==> config.mk <==
export PLATFORM = ihp-sg13g2
export DESIGN_NAME = exec_sequencer_flat
export DESIGN_NICKNAME = d
export VERILOG_FILES = /design/src/rtl/exec_sequencer_if.sv /design/src/rtl/exec_sequencer.sv /design/src/flat_wrapper.sv
export SDC_FILE = /design/constraint.sdc
export NUM_CORES = 1
export LEC_CHECK = 0
export BUFFER_PORTS_ARGS = -buffer_cell sg13g2_buf_1
export CORE_UTILIZATION = 40
export CTS_CLUSTER_DIAMETER = 80
export DETAILED_ROUTE_END_ITERATION = 8
export PLACE_DENSITY_LB_ADDON = 0.3
export RECOVER_POWER = 50
export SLEW_MARGIN = 15
export SYNTH_ARGS = -nofsm -noshare
export SYNTH_HDL_FRONTEND = slang
export SYNTH_SLANG_ARGS = --single-unit
==> constraint.sdc <==
create_clock -name clk -period 1.85 [get_ports clk]
set_input_delay 0.0925 -clock clk [delete_from_list [all_inputs] [get_ports clk]]
set_output_delay 0.0925 -clock clk [all_outputs]
set_load 0.01 [all_outputs]
==> src/rtl/exec_sequencer_if.sv <==
// rtl/exec_sequencer_if.sv - control/status bundle between the sequencer and its datapath driver
interface exec_sequencer_if #(
    parameter int CNT_W = 16
);
    logic             start;
    logic [2:0]       inst_type;
    logic             mem_ack;
    logic             fetch_en;
    logic             decode_en;
    logic             reg_r_en;
    logic             alu_en;
    logic             reg_w_en;
    logic             reg_w_sel;
    logic             mem_r_en;
    logic             mem_w_en;
    logic             busy;
    logic             done;
    logic             err;
    logic [1:0]       err_code;
    logic [CNT_W-1:0] inst_count;

    modport slave (
        input  start, inst_type, mem_ack,
        output fetch_en, decode_en, reg_r_en, alu_en, reg_w_en, reg_w_sel,
               mem_r_en, mem_w_en, busy, done, err, err_code, inst_count
    );

    modport master (
        output start, inst_type, mem_ack,
        input  fetch_en, decode_en, reg_r_en, alu_en, reg_w_en, reg_w_sel,
               mem_r_en, mem_w_en, busy, done, err, err_code, inst_count
    );
endinterface

==> src/rtl/exec_sequencer.sv <==
// rtl/exec_sequencer.sv - multi-cycle instruction execution sequencer
module exec_sequencer #(
    parameter int CNT_W     = 16,
    parameter int MAX_WAIT  = 8,
    parameter int EX_CYCLES = 1
) (
    input logic             clk,
    input logic             init_n,
    exec_sequencer_if.slave bus
);
    typedef enum logic [3:0] {
        S_IDLE, S_FETCH, S_DECODE, S_OF, S_EX, S_WM, S_RM, S_RS, S_HALTED, S_ERROR
    } state_t;

    localparam logic [7:0] WAIT_LAST = 8'(MAX_WAIT - 1);
    localparam logic [3:0] EX_LAST   = 4'(EX_CYCLES - 1);
    localparam logic [2:0] T_ALU = 3'd1, T_JMPI = 3'd2, T_JMP = 3'd3, T_MOV = 3'd4,
                           T_ST  = 3'd5, T_LD   = 3'd6, T_HALT = 3'd7;

    state_t           state_q, state_d;
    logic [2:0]       type_q;
    logic [3:0]       ex_cnt_q;
    logic [7:0]       wait_cnt_q;
    logic [1:0]       err_code_q;
    logic [1:0]       err_set;
    logic [CNT_W-1:0] inst_count_q;
    logic             retire;
    logic             wait_expired;

    assign wait_expired = (wait_cnt_q == WAIT_LAST);

    // Next-state selection, retire pulse and error cause
    always_comb begin
        state_d = state_q;
        retire  = 1'b0;
        err_set = 2'd0;
        case (state_q)
            S_IDLE:   if (bus.start) state_d = S_FETCH;
            S_FETCH:  state_d = S_DECODE;
            S_DECODE: begin
                case (bus.inst_type)
                    T_ALU, T_JMP, T_ST, T_LD: state_d = S_OF;
                    T_JMPI: begin
                        state_d = S_FETCH;
                        retire  = 1'b1;
                    end
                    T_MOV:  state_d = S_RS;
                    T_HALT: begin
                        state_d = S_HALTED;
                        retire  = 1'b1;
                    end
                    default: begin
                        state_d = S_ERROR;
                        err_set = 2'd1;
                    end
                endcase
            end
            S_OF: begin
                case (type_q)
                    T_ALU: state_d = S_EX;
                    T_JMP: begin
                        state_d = S_FETCH;
                        retire  = 1'b1;
                    end
                    T_ST:  state_d = S_WM;
                    T_LD:  state_d = S_RM;
                    default: begin
                        state_d = S_ERROR;
                        err_set = 2'd1;
                    end
                endcase
            end
            S_EX:     if (ex_cnt_q == EX_LAST) state_d = S_RS;
            S_WM: begin
                // an acknowledge in the last wait cycle beats the timeout
                if (bus.mem_ack) begin
                    state_d = S_FETCH;
                    retire  = 1'b1;
                end else if (wait_expired) begin
                    state_d = S_ERROR;
                    err_set = 2'd2;
                end
            end
            S_RM: begin
                if (bus.mem_ack) begin
                    state_d = S_RS;
                end else if (wait_expired) begin
                    state_d = S_ERROR;
                    err_set = 2'd2;
                end
            end
            S_RS: begin
                state_d = S_FETCH;
                retire  = 1'b1;
            end
            S_HALTED: if (bus.start) state_d = S_FETCH;
            S_ERROR:  state_d = S_ERROR;
            default:  state_d = S_IDLE;
        endcase
    end

    // State, latched type, phase counters, error cause and retire counter
    always_ff @(posedge clk or negedge init_n) begin
        if (!init_n) begin
            state_q      <= S_IDLE;
            type_q       <= 3'd0;
            ex_cnt_q     <= 4'd0;
            wait_cnt_q   <= 8'd0;
            err_code_q   <= 2'd0;
            inst_count_q <= '0;
        end else begin
            state_q <= state_d;
            if (state_q == S_DECODE) type_q <= bus.inst_type;
            // counters restart whenever their phase is (re)entered
            ex_cnt_q   <= (state_q == S_EX && state_d == S_EX) ? ex_cnt_q + 4'd1 : 4'd0;
            wait_cnt_q <= ((state_q == S_WM || state_q == S_RM) && state_d == state_q)
                          ? wait_cnt_q + 8'd1 : 8'd0;
            if (err_set != 2'd0) err_code_q <= err_set;
            if (retire && inst_count_q != {CNT_W{1'b1}}) inst_count_q <= inst_count_q + 1'b1;
        end
    end

    assign bus.fetch_en   = (state_q == S_FETCH);
    assign bus.decode_en  = (state_q == S_DECODE);
    assign bus.reg_r_en   = (state_q == S_OF);
    assign bus.alu_en     = (state_q == S_EX);
    assign bus.mem_w_en   = (state_q == S_WM);
    assign bus.mem_r_en   = (state_q == S_RM);
    assign bus.reg_w_en   = (state_q == S_RS);
    assign bus.reg_w_sel  = (state_q == S_RS) && (type_q == T_LD);
    assign bus.busy       = !(state_q == S_IDLE || state_q == S_HALTED || state_q == S_ERROR);
    assign bus.done       = (state_q == S_HALTED);
    assign bus.err        = (state_q == S_ERROR);
    assign bus.err_code   = err_code_q;
    assign bus.inst_count = inst_count_q;
endmodule

==> src/flat_wrapper.sv <==
// flat-port wrapper written by rule: the top's interface ports become plain ports
module exec_sequencer_flat 
#(
    parameter int CNT_W     = 16,
    parameter int MAX_WAIT  = 8,
    parameter int EX_CYCLES = 1
)
  (clk, init_n, bus_start, bus_inst_type, bus_mem_ack, bus_fetch_en, bus_decode_en, bus_reg_r_en, bus_alu_en, bus_reg_w_en, bus_reg_w_sel, bus_mem_r_en, bus_mem_w_en, bus_busy, bus_done, bus_err, bus_err_code, bus_inst_count);
  exec_sequencer_if #(.CNT_W(CNT_W)) bus_i ();
  input logic clk;
  input logic init_n;
  input wire logic [$bits(bus_i.start)-1:0] bus_start;
  input wire logic [$bits(bus_i.inst_type)-1:0] bus_inst_type;
  input wire logic [$bits(bus_i.mem_ack)-1:0] bus_mem_ack;
  output wire logic [$bits(bus_i.fetch_en)-1:0] bus_fetch_en;
  output wire logic [$bits(bus_i.decode_en)-1:0] bus_decode_en;
  output wire logic [$bits(bus_i.reg_r_en)-1:0] bus_reg_r_en;
  output wire logic [$bits(bus_i.alu_en)-1:0] bus_alu_en;
  output wire logic [$bits(bus_i.reg_w_en)-1:0] bus_reg_w_en;
  output wire logic [$bits(bus_i.reg_w_sel)-1:0] bus_reg_w_sel;
  output wire logic [$bits(bus_i.mem_r_en)-1:0] bus_mem_r_en;
  output wire logic [$bits(bus_i.mem_w_en)-1:0] bus_mem_w_en;
  output wire logic [$bits(bus_i.busy)-1:0] bus_busy;
  output wire logic [$bits(bus_i.done)-1:0] bus_done;
  output wire logic [$bits(bus_i.err)-1:0] bus_err;
  output wire logic [$bits(bus_i.err_code)-1:0] bus_err_code;
  output wire logic [$bits(bus_i.inst_count)-1:0] bus_inst_count;
  assign bus_i.start = bus_start;
  assign bus_i.inst_type = bus_inst_type;
  assign bus_i.mem_ack = bus_mem_ack;
  assign bus_fetch_en = bus_i.fetch_en;
  assign bus_decode_en = bus_i.decode_en;
  assign bus_reg_r_en = bus_i.reg_r_en;
  assign bus_alu_en = bus_i.alu_en;
  assign bus_reg_w_en = bus_i.reg_w_en;
  assign bus_reg_w_sel = bus_i.reg_w_sel;
  assign bus_mem_r_en = bus_i.mem_r_en;
  assign bus_mem_w_en = bus_i.mem_w_en;
  assign bus_busy = bus_i.busy;
  assign bus_done = bus_i.done;
  assign bus_err = bus_i.err;
  assign bus_err_code = bus_i.err_code;
  assign bus_inst_count = bus_i.inst_count;
  exec_sequencer #(.CNT_W(CNT_W), .MAX_WAIT(MAX_WAIT), .EX_CYCLES(EX_CYCLES)) u_core (.clk(clk), .init_n(init_n), .bus(bus_i));
endmodule
==> ihp-sg13g2_excerpts/config.mk <==
# From ihp-sg13g2/config.mk (excerpt)
# A value set with ?= is a default, which the design's own settings replace.
export DONT_USE_CELLS += \
sg13g2_lgcp_1 \
sg13g2_sighold \
sg13g2_slgcp_1 \
sg13g2_dfrbp_2
export CORE_MARGIN ?= 17.5
export PLACE_DENSITY ?= 0.65
export MIN_ROUTING_LAYER    ?= Metal2
export MAX_ROUTING_LAYER    ?= Metal5
==> ihp-sg13g2_excerpts/tech.lef <==
# From ihp-sg13g2/lef/sg13g2_tech.lef (excerpt)
LAYER Metal2
  TYPE ROUTING ;
  DIRECTION VERTICAL ;
  PITCH 0.48 ;
  WIDTH 0.20 ;
END Metal2
LAYER Metal3
  TYPE ROUTING ;
  DIRECTION HORIZONTAL ;
  PITCH 0.42 ;
  WIDTH 0.20 ;
END Metal3
LAYER Metal4
  TYPE ROUTING ;
  DIRECTION VERTICAL ;
  PITCH 0.48 ;
  WIDTH 0.20 ;
END Metal4
LAYER Metal5
  TYPE ROUTING ;
  DIRECTION HORIZONTAL ;
  PITCH 0.42 ;
  WIDTH 0.20 ;
END Metal5
# From ihp-sg13g2/lef/sg13g2_stdcell.lef (excerpt)
SITE CoreSite
  CLASS CORE ;
  SIZE 0.48 BY 3.78 ;
END CoreSite
==> ihp-sg13g2_excerpts/setRC.tcl <==
# From ihp-sg13g2/setRC.tcl (excerpt)
# kohm/um and pF/um, for estimates until the routed wires are extracted.
set_layer_rc -layer Metal2 -resistance 2.53519E-03 -capacitance 1.69121E-04
set_layer_rc -layer Metal3 -resistance 1.54329E-03 -capacitance 1.82832E-04
set_layer_rc -layer Metal4 -resistance 6.31424E-04 -capacitance 1.66454E-04
set_layer_rc -layer Metal5 -resistance 6.84051E-04 -capacitance 8.57431E-05
set_wire_rc -signal -resistance 2.07259E-03 -capacitance 1.73072E-04
set_wire_rc -clock -resistance 2.48603E-03 -capacitance 1.44812E-04
==> ihp-sg13g2_excerpts/cells.lib <==
/* Excerpt of the cell library that the flow read, with its values unchanged. Cells: for some kinds
   of gate, the type with the most total area after synthesis of the first run. It also covers part
   of the worst setup path after layout of the first run. Some of that path's arcs have their delay
   table, with only the index points near the path's slews and loads. Of an arc's conditions, only
   those that set its delay on the path are kept. Further tables are examples, with their first few
   index points only. Other cells, attributes and tables are omitted. */
/* ihp-sg13g2/lib/sg13g2_stdcell_typ_1p20V_25C.lib */
library (sg13g2_stdcell_typ_1p20V_25C) {
  delay_model : table_lookup;
  capacitive_load_unit (1,pf);
  leakage_power_unit : "1pW";
  time_unit : "1ns";
  voltage_unit : "1V";
  nom_temperature : 25;
  nom_voltage : 1.2;
  operating_conditions (sg13g2_stdcell_typ_1p20V_25C) {
    process : 1;
    temperature : 25;
    voltage : 1.2;
  }
  power_lut_template (POWER_7x7ds1) {
    variable_1 : input_transition_time;
    variable_2 : total_output_net_capacitance;
  }
  lu_table_template (TIMING_DELAY_7x7ds1) {
    variable_1 : input_net_transition;
    variable_2 : total_output_net_capacitance;
  }
  power_lut_template (passive_POWER_7x1ds1) {
    variable_1 : input_transition_time;
  }
  cell (sg13g2_buf_1) {
    area : 7.2576;
    pin (X) {
      direction : "output";
      function : "A";
      max_capacitance : 0.3;
      timing () {
        related_pin : "A";
        timing_sense : positive_unate;
        timing_type : combinational;
        cell_rise (TIMING_DELAY_7x7ds1) {
          index_1 ("0.0186, 0.0966, 0.174");
          index_2 ("0.001, 0.0234, 0.039");
          values ( \
            "0.0497009, 0.115315, 0.158891", \
            "0.0829743, 0.149228, 0.192875", \
            "0.103788, 0.170779, 0.214343" \
          );
        }
      }
    }
    pin (A) {
      direction : "input";
      capacitance : 0.00226339;
      rise_capacitance : 0.00229273;
      fall_capacitance : 0.00223405;
    }
  }
  cell (sg13g2_dfrbpq_1) {
    area : 48.9888;
    cell_leakage_power : 510.516;
    pin (Q) {
      direction : "output";
      function : "IQ";
      max_capacitance : 0.3;
      timing () {
        related_pin : "CLK";
        timing_sense : non_unate;
        timing_type : rising_edge;
        cell_rise (TIMING_DELAY_7x7ds1) {
          index_1 ("0.0186, 0.0966");
          index_2 ("0.0234, 0.039");
          values ( \
            "0.221556, 0.264872", \
            "0.259702, 0.303134" \
          );
        }
      }
    }
    pin (CLK) {
      direction : "input";
      capacitance : 0.00276968;
      rise_capacitance : 0.00296935;
      fall_capacitance : 0.00253673;
      internal_power () {
        rise_power (passive_POWER_7x1ds1) {
          index_1 ("0.0186, 0.0966, 0.174");
          values ( \
            "0.0110468, 0.0106605, 0.0106869" \
          );
        }
      }
    }
    pin (D) {
      direction : "input";
      capacitance : 0.00141962;
      rise_capacitance : 0.00140953;
      fall_capacitance : 0.00142972;
    }
    pin (RESET_B) {
      direction : "input";
      capacitance : 0.00508666;
      rise_capacitance : 0.00509659;
      fall_capacitance : 0.00507838;
    }
    ff (IQ,IQN) {
      clear : "RESET_B'";
      clocked_on : "CLK";
      next_state : "D";
    }
  }
  cell (sg13g2_mux2_1) {
    area : 18.144;
    pin (X) {
      direction : "output";
      function : "(!S*A0)+(S*A1)";
      max_capacitance : 0.3;
      timing () {
        related_pin : "S";
        timing_sense : negative_unate;
        timing_type : combinational;
        when : "(A0 * !A1)";
        cell_rise (TIMING_DELAY_7x7ds1) {
          index_1 ("0.0186, 0.0966, 0.174");
          index_2 ("0.001, 0.0234");
          values ( \
            "0.115562, 0.184804", \
            "0.148863, 0.218209", \
            "0.169573, 0.238893" \
          );
        }
      }
    }
    pin (A0) {
      direction : "input";
      capacitance : 0.00278055;
      rise_capacitance : 0.00282301;
      fall_capacitance : 0.00273808;
    }
    pin (A1) {
      direction : "input";
      capacitance : 0.00288461;
      rise_capacitance : 0.0029269;
      fall_capacitance : 0.00284232;
    }
    pin (S) {
      direction : "input";
      capacitance : 0.00505031;
      rise_capacitance : 0.00509659;
      fall_capacitance : 0.00500403;
    }
  }
  cell (sg13g2_nand2b_1) {
    area : 9.072;
    pin (Y) {
      direction : "output";
      function : "!(!A_N*B)";
      max_capacitance : 0.3;
      timing () {
        related_pin : "B";
        timing_sense : negative_unate;
        timing_type : combinational;
        cell_fall (TIMING_DELAY_7x7ds1) {
          index_1 ("0.0966, 0.174");
          index_2 ("0.001, 0.0234, 0.039, 0.0648");
          values ( \
            "0.0611691, 0.167966, 0.232847, 0.338875", \
            "0.0754259, 0.198831, 0.266945, 0.37446" \
          );
        }
      }
    }
    pin (A_N) {
      direction : "input";
      capacitance : 0.00224218;
      rise_capacitance : 0.0022721;
      fall_capacitance : 0.00221226;
    }
    pin (B) {
      direction : "input";
      capacitance : 0.00302537;
      rise_capacitance : 0.00314371;
      fall_capacitance : 0.00290704;
    }
  }
  cell (sg13g2_nor2_1) {
    area : 7.2576;
    cell_leakage_power : 82.9235;
    pin (Y) {
      direction : "output";
      function : "!(A+B)";
      max_capacitance : 0.3;
    }
    pin (A) {
      direction : "input";
      capacitance : 0.00304068;
      rise_capacitance : 0.00301218;
      fall_capacitance : 0.00306918;
    }
    pin (B) {
      direction : "input";
      capacitance : 0.00291906;
      rise_capacitance : 0.00299277;
      fall_capacitance : 0.00284534;
    }
  }
  cell (sg13g2_nor3_1) {
    area : 9.072;
    pin (Y) {
      direction : "output";
      function : "!(A+B+C)";
      max_capacitance : 0.3;
      timing () {
        related_pin : "B";
        timing_sense : negative_unate;
        timing_type : combinational;
        cell_rise (TIMING_DELAY_7x7ds1) {
          index_1 ("0.0966, 0.174, 0.3294");
          index_2 ("0.001, 0.0234");
          values ( \
            "0.0964829, 0.298894", \
            "0.112423, 0.325133", \
            "0.133441, 0.375226" \
          );
        }
      }
    }
    pin (A) {
      direction : "input";
      capacitance : 0.00301098;
      rise_capacitance : 0.00297013;
      fall_capacitance : 0.00305182;
    }
    pin (B) {
      direction : "input";
      capacitance : 0.00302226;
      rise_capacitance : 0.00301265;
      fall_capacitance : 0.00303188;
    }
    pin (C) {
      direction : "input";
      capacitance : 0.00289876;
      rise_capacitance : 0.00297618;
      fall_capacitance : 0.00282134;
    }
  }
  cell (sg13g2_or3_1) {
    area : 12.7008;
    pin (X) {
      direction : "output";
      function : "(A+B+C)";
      max_capacitance : 0.3;
      timing () {
        related_pin : "B";
        timing_sense : positive_unate;
        timing_type : combinational;
        cell_rise (TIMING_DELAY_7x7ds1) {
          index_1 ("0.0966, 0.174, 0.3294");
          index_2 ("0.001, 0.0234, 0.039");
          values ( \
            "0.100845, 0.168181, 0.211721", \
            "0.126526, 0.195142, 0.23864", \
            "0.163857, 0.234807, 0.278529" \
          );
        }
      }
    }
    pin (A) {
      direction : "input";
      capacitance : 0.00259423;
      rise_capacitance : 0.00260481;
      fall_capacitance : 0.00258366;
    }
    pin (B) {
      direction : "input";
      capacitance : 0.00252763;
      rise_capacitance : 0.00256438;
      fall_capacitance : 0.00249088;
    }
    pin (C) {
      direction : "input";
      capacitance : 0.00240308;
      rise_capacitance : 0.00249939;
      fall_capacitance : 0.00230678;
    }
  }
  cell (sg13g2_xnor2_1) {
    area : 14.5152;
    cell_leakage_power : 194.767;
    pin (Y) {
      direction : "output";
      function : "!(A^B)";
      max_capacitance : 0.3;
      internal_power () {
        related_pin : "B";
        rise_power (POWER_7x7ds1) {
          index_1 ("0.0186, 0.0966, 0.174");
          index_2 ("0.001, 0.0234");
          values ( \
            "0.00795466, 0.0079216", \
            "0.00761747, 0.00777512", \
            "0.00762305, 0.00778906" \
          );
        }
      }
    }
    pin (A) {
      direction : "input";
      capacitance : 0.00562179;
      rise_capacitance : 0.00565498;
      fall_capacitance : 0.0055886;
    }
    pin (B) {
      direction : "input";
      capacitance : 0.00508831;
      rise_capacitance : 0.00510961;
      fall_capacitance : 0.00506701;
    }
  }
}
### Cells and area after synthesis of the first run, for the excerpt's cell types

Cells by type:

| cell type | count | area of all instances (µm²) |
|---|---|---|
| dfrbpq_1 | 37 | 1,812.6 |
| xnor2_1 | 18 | 261.3 |
| nor2_1 | 21 | 152.4 |
| mux2_1 | 4 | 72.6 |
| nand2b_1 | 6 | 54.4 |
| nor3_1 | 5 | 45.4 |
| or3_1 | 2 | 25.4 |
| buf_1 | 2 | 14.5 |
| other types (26) | 120 | 1,282.6 |
| total | 215 | 3,721.2 |

### Slew, load and delay along the final worst setup path of the first run

Loads are pin plus wire capacitance. Wire resistance can move a delay away from a plain table lookup.

| launch | value |
|---|---|
| kind | register -> register |
| clock arrival at the launching flip-flop | 0.2293 ns |

Arcs:

| cell type | pins | edge in and out | wire delay to the input (ns) | input transition (ns) | fanout | load capacitance (pF) | arc delay (ns) |
|---|---|---|---|---|---|---|---|
| dfrbpq_1 | CLK to Q | rise to rise | 0.0000 | 0.0476 | 8 | 0.0343 | 0.2654 |
| nand2b_1 | B to Y | rise to fall | 0.0006 | 0.1444 | 7 | 0.0266 | 0.2007 |
| nor3_1 | B to Y | fall to rise | 0.0001 | 0.1686 | 1 | 0.0045 | 0.1447 |
| or3_1 | B to X | rise to rise | 0.0000 | 0.1087 | 8 | 0.0318 | 0.1954 |
| buf_1 | A to X | rise to rise | 0.0006 | 0.1352 | 8 | 0.0324 | 0.1848 |
| nand4_1 | B to Y | rise to fall | 0.0006 | 0.1380 | 2 | 0.0115 | 0.1962 |
| mux2_1 | S to X | fall to rise | 0.0002 | 0.1641 | 1 | 0.0034 | 0.1743 |

| at the end point | value |
|---|---|
| arrival | 1.5929 ns |
| required time | 1.9574 ns |
| slack | 0.3645 ns |

==> results of run 1 <==
## cells by family (layout without fill, tap and decap cells)
| logic type | count (synthesis) | in the layout | share of synthesized area [%] |
|---|---|---|---|
| mux | 4 | 4 | 1.95 |
| simple gates | 107 | 107 | 28.0 |
| compound gates | 24 | 24 | 6.68 |
| buf+inv | 19 | 70 | 5.27 |
| xor+xnor | 24 | 24 | 9.36 |
| flops | 37 | 37 | 48.7 |
## worst max-delay path, delay by kind of cell (launching register included)
| family | cells | cell delay, ns |
|---|---|---|
| buf+inv | 1 | 0.18 |
| simple gates | 4 | 0.74 |
| mux | 1 | 0.17 |
| flops | 1 | 0.27 |
## final cells by class
| type | instances | area (sq um) | area share [%] |
|---|---|---|---|
| timing repair buffer | 48 | 348 | 8.55 |
| clock inverter | 3 | 16.3 | 0.401 |
| inverter | 10 | 54.4 | 1.34 |
| sequential | 37 | 1810 | 44.5 |
| multi-input combinational | 159 | 1710 | 42.0 |
| clock buffer | 9 | 131 | 3.21 |
## routing by layer
metal / routed length (microns) / part of all wire (%) / track usage (%) / vias to the layer above
Metal1: - / - / - / 889
Metal2: 3270 / 52 / 13.2 / 761
Metal3: 2960 / 47 / 8.65 / 14
Metal4: 81 / 1.3 / 0 / 0
Metal5: 0 / 0 / 0 / -
## state kept, by name, indices dropped and copies added (netlist names)
register               cells
u_core.bus.inst_count     16
u_core.wait_cnt_q          8
u_core.ex_cnt_q            4
u_core.state_q             4
u_core.type_q              3
u_core.bus.err_code        2
## power by group through the flow
stage | registers [uW] | clock network [uW] | logic (uW)
final | 1330 | 370 | 522
after global placement | 1340 | 0 | 522
after global routing | 1340 | 418 | 579
after detailed placement | 1340 | 0 | 517
after floorplan | 1320 | 0 | 417
after CTS | 1330 | 385 | 520
## through the flow
stage,total power (uW),area [sq um],setup WS (ns),std cells,hold slack [ns]
6_report,2220,4080,0.365,266,0.130
5_1_grt,2340,4080,0.224,266,0.124
4_1_cts,2230,4080,0.361,266,0.122
3_5_place_dp,1860,3930,0.391,254,0.288
3_3_place_gp,1860,3930,0.465,254,0.281
2_1_floorplan,1740,3720,0.714,215,0.190
## placed cells by master, fill, tap and decap left out, drive strengths merged
| cell | n |
|---|---|
| nand3 | 11 |
| o21ai | 10 |
| xor2 | 6 |
| nor3 | 6 |
| a221oi | 3 |
| or2 | 3 |
| nand2 | 11 |
| a21oi | 5 |
| buf | 57 |
| a22oi | 4 |
| and2 | 9 |
| nand4 | 9 |
| and4 | 4 |
| mux2 | 4 |
| inv | 13 |
| nor2b | 3 |
| dfrbpq | 37 |
| a21o | 2 |
| and3 | 5 |
| nor2 | 22 |
| nand2b | 8 |
| nand3b | 3 |
| xnor2 | 18 |
| or3 | 2 |
| nor4 | 11 |
## path summary, 6_finish.rpt
path / start / endpoint
worst max-delay path: u_core.state_q[2] / u_core.bus.inst_count[14]
worst min-delay path: bus_inst_type[0] / u_core.type_q[0]
worst max register to register: u_core.state_q[2] / u_core.bus.inst_count[14]
worst min register to register: u_core.bus.inst_count[11] / u_core.bus.inst_count[11]
max in group asynchronous: init_n / u_core.bus.inst_count[11]
min in group asynchronous: init_n / u_core.type_q[2]
==> metrics.md, run 1 <==
| Metric | Value |
|---|---|
| Clk buf depth | `2` |
| WHS Path Cells | `2` |
| Crit. End Element | `flop` |
| Final setup violation count | `0` |
| Switch share | `26.1%` |
| Synth top cells by count | `dfrbpq_1, nor2_1, xnor2_1, nand3_1` |
| Register area share after synthesis | `48.7%` |
| H-tree depth | `3` |
| Reg power frac | `59.8%` |
| Register-to-register setup slack | `0.36 ns` |
| Final Hold Fails | `0` |
| Remaining DRCs | `0` |
| Area growth from synthesis to layout | `9.51%` |
| CTS clock-pin slew for the worst setup and hold paths | `0.05 ns` |
| Post-Route WL | `6310 microns` |
| CTS tree | `built` |
| Max-fanout violation count | `0` |
| Clock share of power | `16.7%` |
| Worst Path Arrival | `1.59 ns` |
| Count leader, synth | `dfrbpq_1` |
| IO buf count | `35` |
| Status | `finished clean` |
| Initial DRC Count | `95` |
| Post-synth cell types | `34` |
| Synthesized area per cell | `17.3 sq um` |
| CTS sink cnt | `37` |
| Initial Utilization | `41.0%` |
| Synth Net Count | `222` |
| Fill count | `558` |
| Min Tclk post-route | `1.49 ns` |
| Internal | `1640 uW` |
| Final TNS setup | `0 ns` |
| CP cell instances | `nand2b_1, nor3_1, or3_1, buf_1, nand4_1, mux2_1` |
| Clock skew | `0.00943 ns` |
| Largest net degree at the start of global routing | `9` |
| Final slew viol count | `0` |
| Number of global-route vias before repair | `1741` |
| RSZ-0062 raised after global routing | `false` |
| Post-CTS Setup Inserts | `0` |
| Hold buffers post-CTS | `0` |
| Die Wd | `131 microns` |
| Ys flop type | `dfrbpq_1` |
| Die area | `17300 sq um` |
| Worst path slowest cell | `dfrbpq_1` |
| Crit-path max cell delay | `0.27 ns` |
| Largest cells by area after synthesis | `dfrbpq_1, xnor2_1, nor2_1` |
| Slew @ Worst Pin | `0.333 ns` |
| Dpl hpwl | `4890 microns` |
| PwrDens | `544 nW/um^2` |
| Worst endpoint required time | `1.96 ns` |
| Class of the worst hold path | `in2reg` |
| CP max FO | `8` |
| Row count | `25` |
| Static leakage | `0.327 uW` |
| Max Fclk | `0.673 GHz` |
| Ant. Diodes | `0` |
| Area share of the largest cell type after synthesis | `48.7%` |
| Share of post-route cells with drive strength above 1 | `6.02%` |
| Max rail drop VDD | `0.00412 V` |
| Post-synthesis cell count | `215` |
| Via Count | `1664` |
| Die H | `131 microns` |
| Drt wl/cell | `23.7 microns` |
| GRT overflow | `0` |
| Total Routing Usage GR | `5.32%` |
| Tap Count | `0` |
| WS Path Type | `reg2reg` |
| Final nets | `272` |
| First-pass GRT wire length | `10200 microns` |
| Mapped Area | `3720 sq um` |
| Pre-antenna DRT Iters | `4` |
| Worst slew margin | `86.7%` |
| Largest area contributor in the netlist | `dfrbpq_1` |
| Max_cap viols | `0` |
| I/O pins | `36` |
| Comb power frac | `23.5%` |
| GPL Wtd Cong | `0.490` |
| CTS Root Cell | `buf_4` |
| Core Footprint | `9070 sq um` |
| R2R depth | `6` |
| Skew-Pair Late Insertion Delay | `0.23 ns` |
| Flops & latches, synth | `37` |
| Post_cts resized | `0` |
| Net Sw Power | `580 uW` |
| Initial antenna violation count | `0` |
| Antenna Nets Post-Route | `0` |
| Worst setup SP type | `flop` |
| Fin crit share | `80.3%` |
| Drt via density | `6.26` |
| CTS Buf Count | `9` |
| YS warnings | `1` |
| Layout Utilization | `44.9%` |
No activity file was read; power rests on OpenSTA's default activity.
==> inputs of run 2 (changes only) <==
==> constraint.sdc (replaced) <==
create_clock -name clk -period 1.2 [get_ports clk]
set_input_delay 0.06 -clock clk [delete_from_list [all_inputs] [get_ports clk]]
set_output_delay 0.06 -clock clk [all_outputs]
set_load 0.01 [all_outputs]
==> metrics.md, run 2 (synthesized netlist as in run 1, its figures left out) <==
| Metric | Value |
|---|---|
| Status | `finished clean` |
| Final setup violation count | `0 (unchanged)` |
| Worst slew margin | `91.1% (+4.4 points)` |
| Inst Count DP | `287 (+13%)` |
| Comb power frac | `28.7% (+5.2 points)` |
| Clock skew | `0.00451 ns (-0.00492 ns)` |
| Dpl hpwl | `5180 microns (+5.9%)` |
| Core Footprint | `9070 sq um (unchanged)` |
| CTS tree | `built` |
| Largest net degree at the start of global routing | `9 (unchanged)` |
| Min-delay src | `bus_start` |
| Total Routing Usage GR | `5.68% (+0.36 points)` |
| Metal3 Wirelength | `3170 microns (+7.0%)` |
| Largest register FFs | `16 (unchanged)` |
| Ant. Diodes | `0 (unchanged)` |
| Fin cells | `306 (+15%)` |
| Clock share of power | `15.6% (-1.1 points)` |
| Multi-input logic area | `1760 sq um (+2.8%)` |
| I/O pins | `36 (unchanged)` |
| Die H | `131 microns (unchanged)` |
| Final slew viol count | `0 (unchanged)` |
| Worst endpoint required time | `1.31 ns (-0.65 ns)` |
| Row count | `25 (unchanged)` |
| WHS Path Cells | `4 (+2)` |
| Total Power | `3590 uW (+62%)` |
| R2r endpoint | `u_core.bus.inst_count[8]` |
| Initial DRC Count | `94 (-1.1%)` |
| GPL Wtd Cong | `0.489 (about the same)` |
| Metal4 wire length | `60 microns (-26%)` |
| PwrDens | `805 nW/um^2 (+48%)` |
| Min Tclk post-route | `1.19 ns (-0.293 ns)` |
| Clk buf depth | `2 (unchanged)` |
| Crit. End Element | `flop` |
| Commonest non-fill, non-tap cell in the layout | `buf_1` |
| H-tree depth | `3 (unchanged)` |
| Number of global-route vias before repair | `1855 (+6.5%)` |
| Max_cap viols | `0 (unchanged)` |
| CTS Root Cell | `buf_4` |
| DRT Metal2 WL | `3560 microns (+9.0%)` |
| Tap Count | `0 (unchanged)` |
| Die area | `17300 sq um (unchanged)` |
| Max rail drop VDD | `0.0108 V (+160%)` |
| Antenna Nets Post-Route | `0 (unchanged)` |
| Net Sw Power | `935 uW (+61%)` |
| CP cell instances | `or2_2, nor4_2, or3_2, buf_1, nand4_1, xnor2_1` |
| Class of the worst hold path | `in2reg` |
| Register-to-register setup slack | `0.008 ns (-0.36 ns)` |
| Max-fanout violation count | `0 (unchanged)` |
| Die Wd | `131 microns (unchanged)` |
| Static leakage | `0.304 uW (-6.9%)` |
| Crit-path max cell delay | `0.20 ns (-0.07 ns)` |
| CTS sink cnt | `37 (unchanged)` |
| Reg power frac | `55.7% (-4.1 points)` |
| Pre-antenna DRT Iters | `4 (unchanged)` |
| Area growth from synthesis to layout | `19.9%` |
| Drt via density | `5.69 (-9.0%)` |
| FF/Latch Area | `1820 sq um (+0.40%)` |
| Internal | `2660 uW (+62%)` |
| GRT overflow | `0 (unchanged)` |
| Final Hold Fails | `0 (unchanged)` |
| CP max FO | `5 (-3)` |
| Drt wl/cell | `22.2 microns (-6.4%)` |
| WS Path Type | `reg2reg` |
| Switch share | `26.0% (-0.11 points)` |
| CTS Buf Count | `9 (unchanged)` |
| WHS Endpoint | `u_core.state_q[3]` |
| Reg-to-reg startpoint | `u_core.state_q[3]` |
| Most frequent cells in the layout | `buf_1, dfrbpq_1, nor2_1` |
| Initial antenna violation count | `0 (unchanged)` |
| Remaining DRCs | `0 (unchanged)` |
| Fin crit share | `99.3% (+19 points)` |
| Fill count | `550 (-1.4%)` |
| CTS clock-pin slew for the worst setup and hold paths | `0.04 ns (about the same)` |
| Max Fclk | `0.839 GHz (+25%)` |
| Via Count | `1741 (+4.6%)` |
| Skew-Pair Late Insertion Delay | `0.23 ns (about the same)` |
| Share of post-route cells with drive strength above 1 | `10.1% (+4.1 points)` |
| Initial Utilization | `41.0% (unchanged)` |
| Final nets | `312 (+15%)` |
| R2R depth | `6 (unchanged)` |
| First-pass GRT wire length | `10800 microns (+6.1%)` |
| Slew @ Worst Pin | `0.224 ns (-0.109 ns)` |
| Worst path slowest cell | `dfrbpq_2` |
| Worst Path Arrival | `1.30 ns (-0.29 ns)` |
| IO buf count | `35 (unchanged)` |
| RSZ-0062 raised after global routing | `true` |
| Post-Route WL | `6790 microns (+7.6%)` |
| Worst setup SP type | `flop` |
[run 2: cell count changes in the layout (fill, tap and decap cells not counted), sizes merged]
cell	change
buf	+40
[run 2: power by group through the flow]
stage          registers [uW]  clock network [uW]  logic, uW
3_3_place_gp             2010                   0        964
3_5_place_dp             2010                   0        972
5_1_grt                  2020                 637       1150
2_1_floorplan            2030                   0        642
4_1_cts                  2000                 582       1000
6_report                 2000                 560       1030
[run 2: worst max-delay path by stage]
stage / from / endpoint / slack (ns) / depth (start not counted)
after global routing: u_core.bus.inst_count[1] / u_core.bus.inst_count[3] / -0.03 / 6
final: u_core.state_q[3] / u_core.bus.inst_count[8] / 0.008 / 6
after detailed placement: u_core.state_q[0] / u_core.bus.inst_count[10] / -0.02 / 6
after CTS: u_core.state_q[3] / u_core.bus.inst_count[10] / 0.006 / 6
after floorplan: u_core.bus.inst_count[0] / u_core.bus.inst_count[3] / 0.06 / 7
after global placement: u_core.state_q[0] / u_core.bus.inst_count[6] / 0.03 / 6
[run 2: stage by stage]
step           instance area, sq um  util (%)  setup TNS [ns]  hold slack, ns  setup slack, ns
2_1_floorplan                  3720         -               0           0.157           0.0636
3_3_place_gp                   4170      46.0               0           0.283           0.0264
3_5_place_dp                   4170      46.0         -0.0456           0.282          -0.0234
4_1_cts                        4360      48.0               0          0.0941          0.00562
5_1_grt                        4460      49.2          -0.153          0.0996          -0.0319
6_report                       4460      49.2               0           0.108          0.00794
[run 2: what timing repair did]
action,in CTS,in global routing
gates resized for setup,7,9
setup buffers,2,5
pin swaps,3,11
hold buffers,0,0
setup endpoints to repair,3,24
cloned,0,0
[run 2: layout make-up]
cell class / count / share of cell area, %
flip-flops and latches: 37 / 40.8
multi-input cells: 159 / 39.4
repair buffers: 88 / 15.3
clock buffers: 9 / 2.93
inverters: 10 / 1.22
clock inverters: 3 / 0.366
[run 2: critical path, delay by kind of cell, from the launching register on]
family        cells  cell delay, ns
buf+inv           1            0.09
flops             1            0.20
xor+xnor          1            0.13
simple gates      4            0.64
[run 2: layer usage]
| layer | part of all wire [%] | GRT usage, % |
|---|---|---|
| Metal5 | 0 | 0 |
| Metal3 | 47 | 9.83 |
| Metal2 | 52 | 13.3 |
| Metal4 | 0.88 | 0 |
==> inputs of run 3 (changes only) <==
--- a/config.mk
+++ b/config.mk
@@ -9,9 +9,10 @@
 export CORE_UTILIZATION = 40
 export CTS_CLUSTER_DIAMETER = 80
 export DETAILED_ROUTE_END_ITERATION = 8
+export GPL_TIMING_DRIVEN = 0
 export PLACE_DENSITY_LB_ADDON = 0.3
 export RECOVER_POWER = 50
-export SLEW_MARGIN = 15
+export SLEW_MARGIN = 20
 export SYNTH_ARGS = -nofsm -noshare
 export SYNTH_HDL_FRONTEND = slang
 export SYNTH_SLANG_ARGS = --single-unit
==> metrics.md, run 3 (synthesized netlist as in run 1, its figures left out) <==
| Metric | Value |
|---|---|
| Dpl hpwl | `4940 microns (-4.6%)` |
| Clk buf depth | `2 (unchanged)` |
| CTS clock-pin slew for the worst setup and hold paths | `0.05 ns (about the same)` |
| Class of the worst hold path | `in2reg` |
| Max-fanout violation count | `0 (unchanged)` |
| Max Fclk | `0.804 GHz (-4.2%)` |
| Reg-to-reg startpoint | `u_core.state_q[2]` |
| Skew-Pair Late Insertion Delay | `0.23 ns (about the same)` |
| RSZ-0062 raised after global routing | `true` |
| Final nets | `309 (-0.96%)` |
| GPL Wtd Cong | `0.480 (-1.9%)` |
| Pre-antenna DRT Iters | `4 (unchanged)` |
| Layout Utilization | `51.5% (+2.3 points)` |
| Setup ws final | `-0.0446 ns (-0.0525 ns)` |
| Post-Route WL | `7270 microns (+6.9%)` |
| I/O pins | `36 (unchanged)` |
| Worst slew margin | `89.9% (-1.2 points)` |
| Largest net degree at the start of global routing | `9 (unchanged)` |
| CTS tree | `built` |
| Slew @ Worst Pin | `0.253 ns (+0.0296 ns)` |
| Tap Count | `0 (unchanged)` |
| Clock skew | `0.00773 ns (+0.00321 ns)` |
| Number of global-route vias before repair | `1859 (+0.22%)` |
| Drt wl/cell | `24.0 microns (+8.0%)` |
| Static leakage | `0.304 uW (-0.26%)` |
| CP max FO | `8 (+3)` |
| Most frequent cells in the layout | `buf_1, dfrbpq_1, nor2_1, xnor2_1, buf_4` |
| Core Footprint | `9070 sq um (unchanged)` |
| Inst Count DP | `262 (-8.7%)` |
| Status | `finished, violations left` |
| First-pass GRT wire length | `11400 microns (+5.1%)` |
| Metal3 Wirelength | `3350 microns (+5.6%)` |
| H-tree depth | `3 (unchanged)` |
| PwrDens | `841 nW/um^2 (+4.6%)` |
| Origin of the worst setup path | `u_core.state_q[2]` |
| Drt via density | `6.13 (+7.7%)` |
| Metal4 wire length | `134 microns (+120%)` |
| Crit. End Element | `flop` |
| Initial antenna violation count | `0 (unchanged)` |
| Failing checks | `negative setup slack` |
| CTS Root Cell | `buf_4` |
| Largest register FFs | `16 (unchanged)` |
| Final slew viol count | `0 (unchanged)` |
| Remaining DRCs | `0 (unchanged)` |
| GRT overflow | `0 (unchanged)` |
| Final setup violation count | `3 (+3)` |
| Hold buffers post-CTS | `0 (unchanged)` |
| Final Hold Fails | `0 (unchanged)` |
| Antenna Nets Post-Route | `0 (unchanged)` |
| Initial Utilization | `41.0% (unchanged)` |
| Min-delay src | `bus_start` |
| Max rail drop VDD | `0.0117 V (+7.9%)` |
| DRT Metal2 WL | `3780 microns (+6.2%)` |
| WS Path Type | `reg2reg` |
| Area growth from synthesis to layout | `25.6%` |
| Initial DRC Count | `109 (+16%)` |
| Fin crit share | `104% (+4.4 points)` |
| Die area | `17300 sq um (unchanged)` |
| Worst Path Arrival | `1.35 ns (+0.05 ns)` |
| Die Wd | `131 microns (unchanged)` |
| Share of post-route cells with drive strength above 1 | `18.5% (+8.4 points)` |
| Ant. Diodes | `0 (unchanged)` |
| IO buf count | `35 (unchanged)` |
| Max_cap viols | `0 (unchanged)` |
| Fin cells | `303 (-0.98%)` |
| Row count | `25 (unchanged)` |
| CTS sink cnt | `37 (unchanged)` |
| Min Tclk post-route | `1.24 ns (+0.0525 ns)` |
| Via Count | `1857 (+6.7%)` |
| CTS Buf Count | `9 (unchanged)` |
| Commonest non-fill, non-tap cell in the layout | `buf_1` |
| Die H | `131 microns (unchanged)` |
| Worst setup SP type | `flop` |
| Worst endpoint required time | `1.31 ns (about the same)` |
| Total Routing Usage GR | `5.90% (+0.22 points)` |
[run 3: changes by cell type in the layout (fill, tap and decap cells not counted), moves of 2 or more]
cell      previous run  this run
buf_8                2         4
buf_1               83        69
nor2_2               1         4
nor3_1               5         3
dfrbpq_1            33        25
nor2_1              21        18
buf_2                2         4
dfrbpq_2             4        12
buf_16               0         3
buf_4               10        14
nor3_2               1         3
[run 3: final cells by class]
cell class | instances | area (sq um)
Fill cell | 504 | 4400
Clock inverter | 3 | 16.3
Timing Repair Buffer | 77 | 695
Multi-Input combinational cell | 159 | 1800
Sequential cell | 37 | 1830
Buffer | 8 | 145
Clock buffer | 9 | 131
Inverter | 10 | 56.2
[run 3: worst paths after layout]
check / to / slack, ns / cells past startpoint
min in group asynchronous: u_core.type_q[1] / 0.13 / 2
max in group asynchronous: u_core.bus.inst_count[5] / 0.34 / 5
worst max-delay path: u_core.bus.inst_count[10] / -0.04 / 9
worst min register to register: u_core.wait_cnt_q[0] / 0.30 / 1
worst min-delay path: u_core.state_q[3] / 0.11 / 4
worst max register to register: u_core.bus.inst_count[10] / -0.04 / 9
[run 3: metrics by stage]
stage | total power, uW | setup TNS, ns | hold WS (ns) | cell area, sq um | worst slack (ns)
4_1_cts | 3830 | -0.00694 | 0.0939 | 4510 | -0.00694
3_5_place_dp | 2970 | -4.09 | 0.285 | 4060 | -0.318
2_1_floorplan | 2680 | 0 | 0.157 | 3720 | 0.0636
5_1_grt | 4120 | -1.16 | 0.0931 | 4680 | -0.128
3_3_place_gp | 2930 | -0.682 | 0.278 | 3980 | -0.0368
6_report | 3930 | -0.0879 | 0.109 | 4680 | -0.0446
[run 3: layer usage]
| layer | global-route usage [%] | vias up | part of all wire [%] |
|---|---|---|---|
| Metal3 | 9.50 | 30 | 46 |
| Metal5 | 0 | - | 0 |
| Metal4 | 0 | 0 | 1.8 |
| Metal1 | - | 963 | - |
| Metal2 | 14.7 | 864 | 52 |
[run 3: power breakdown]
part	switching [uW]	internal [uW]	total (uW)
Clock	300	282	583
Combinational	666	663	1330
Sequential	93.9	1930	2020
[run 3: what timing repair did]
action	in CTS	in global routing
setup buffers	20	12
setup endpoints to repair	26	25
pin swaps	10	13
resized for setup	31	11
[run 3: critical path, stage by stage, from the launching register on]
cell and delay (ns):
dfrbpq_2 0.20, or2_2 0.15, buf_4 0.09, nor3_2 0.08, or3_1 0.13, buf_8 0.10
buf_16 0.07, buf_16 0.06, nand4_1 0.13, xnor2_1 0.11
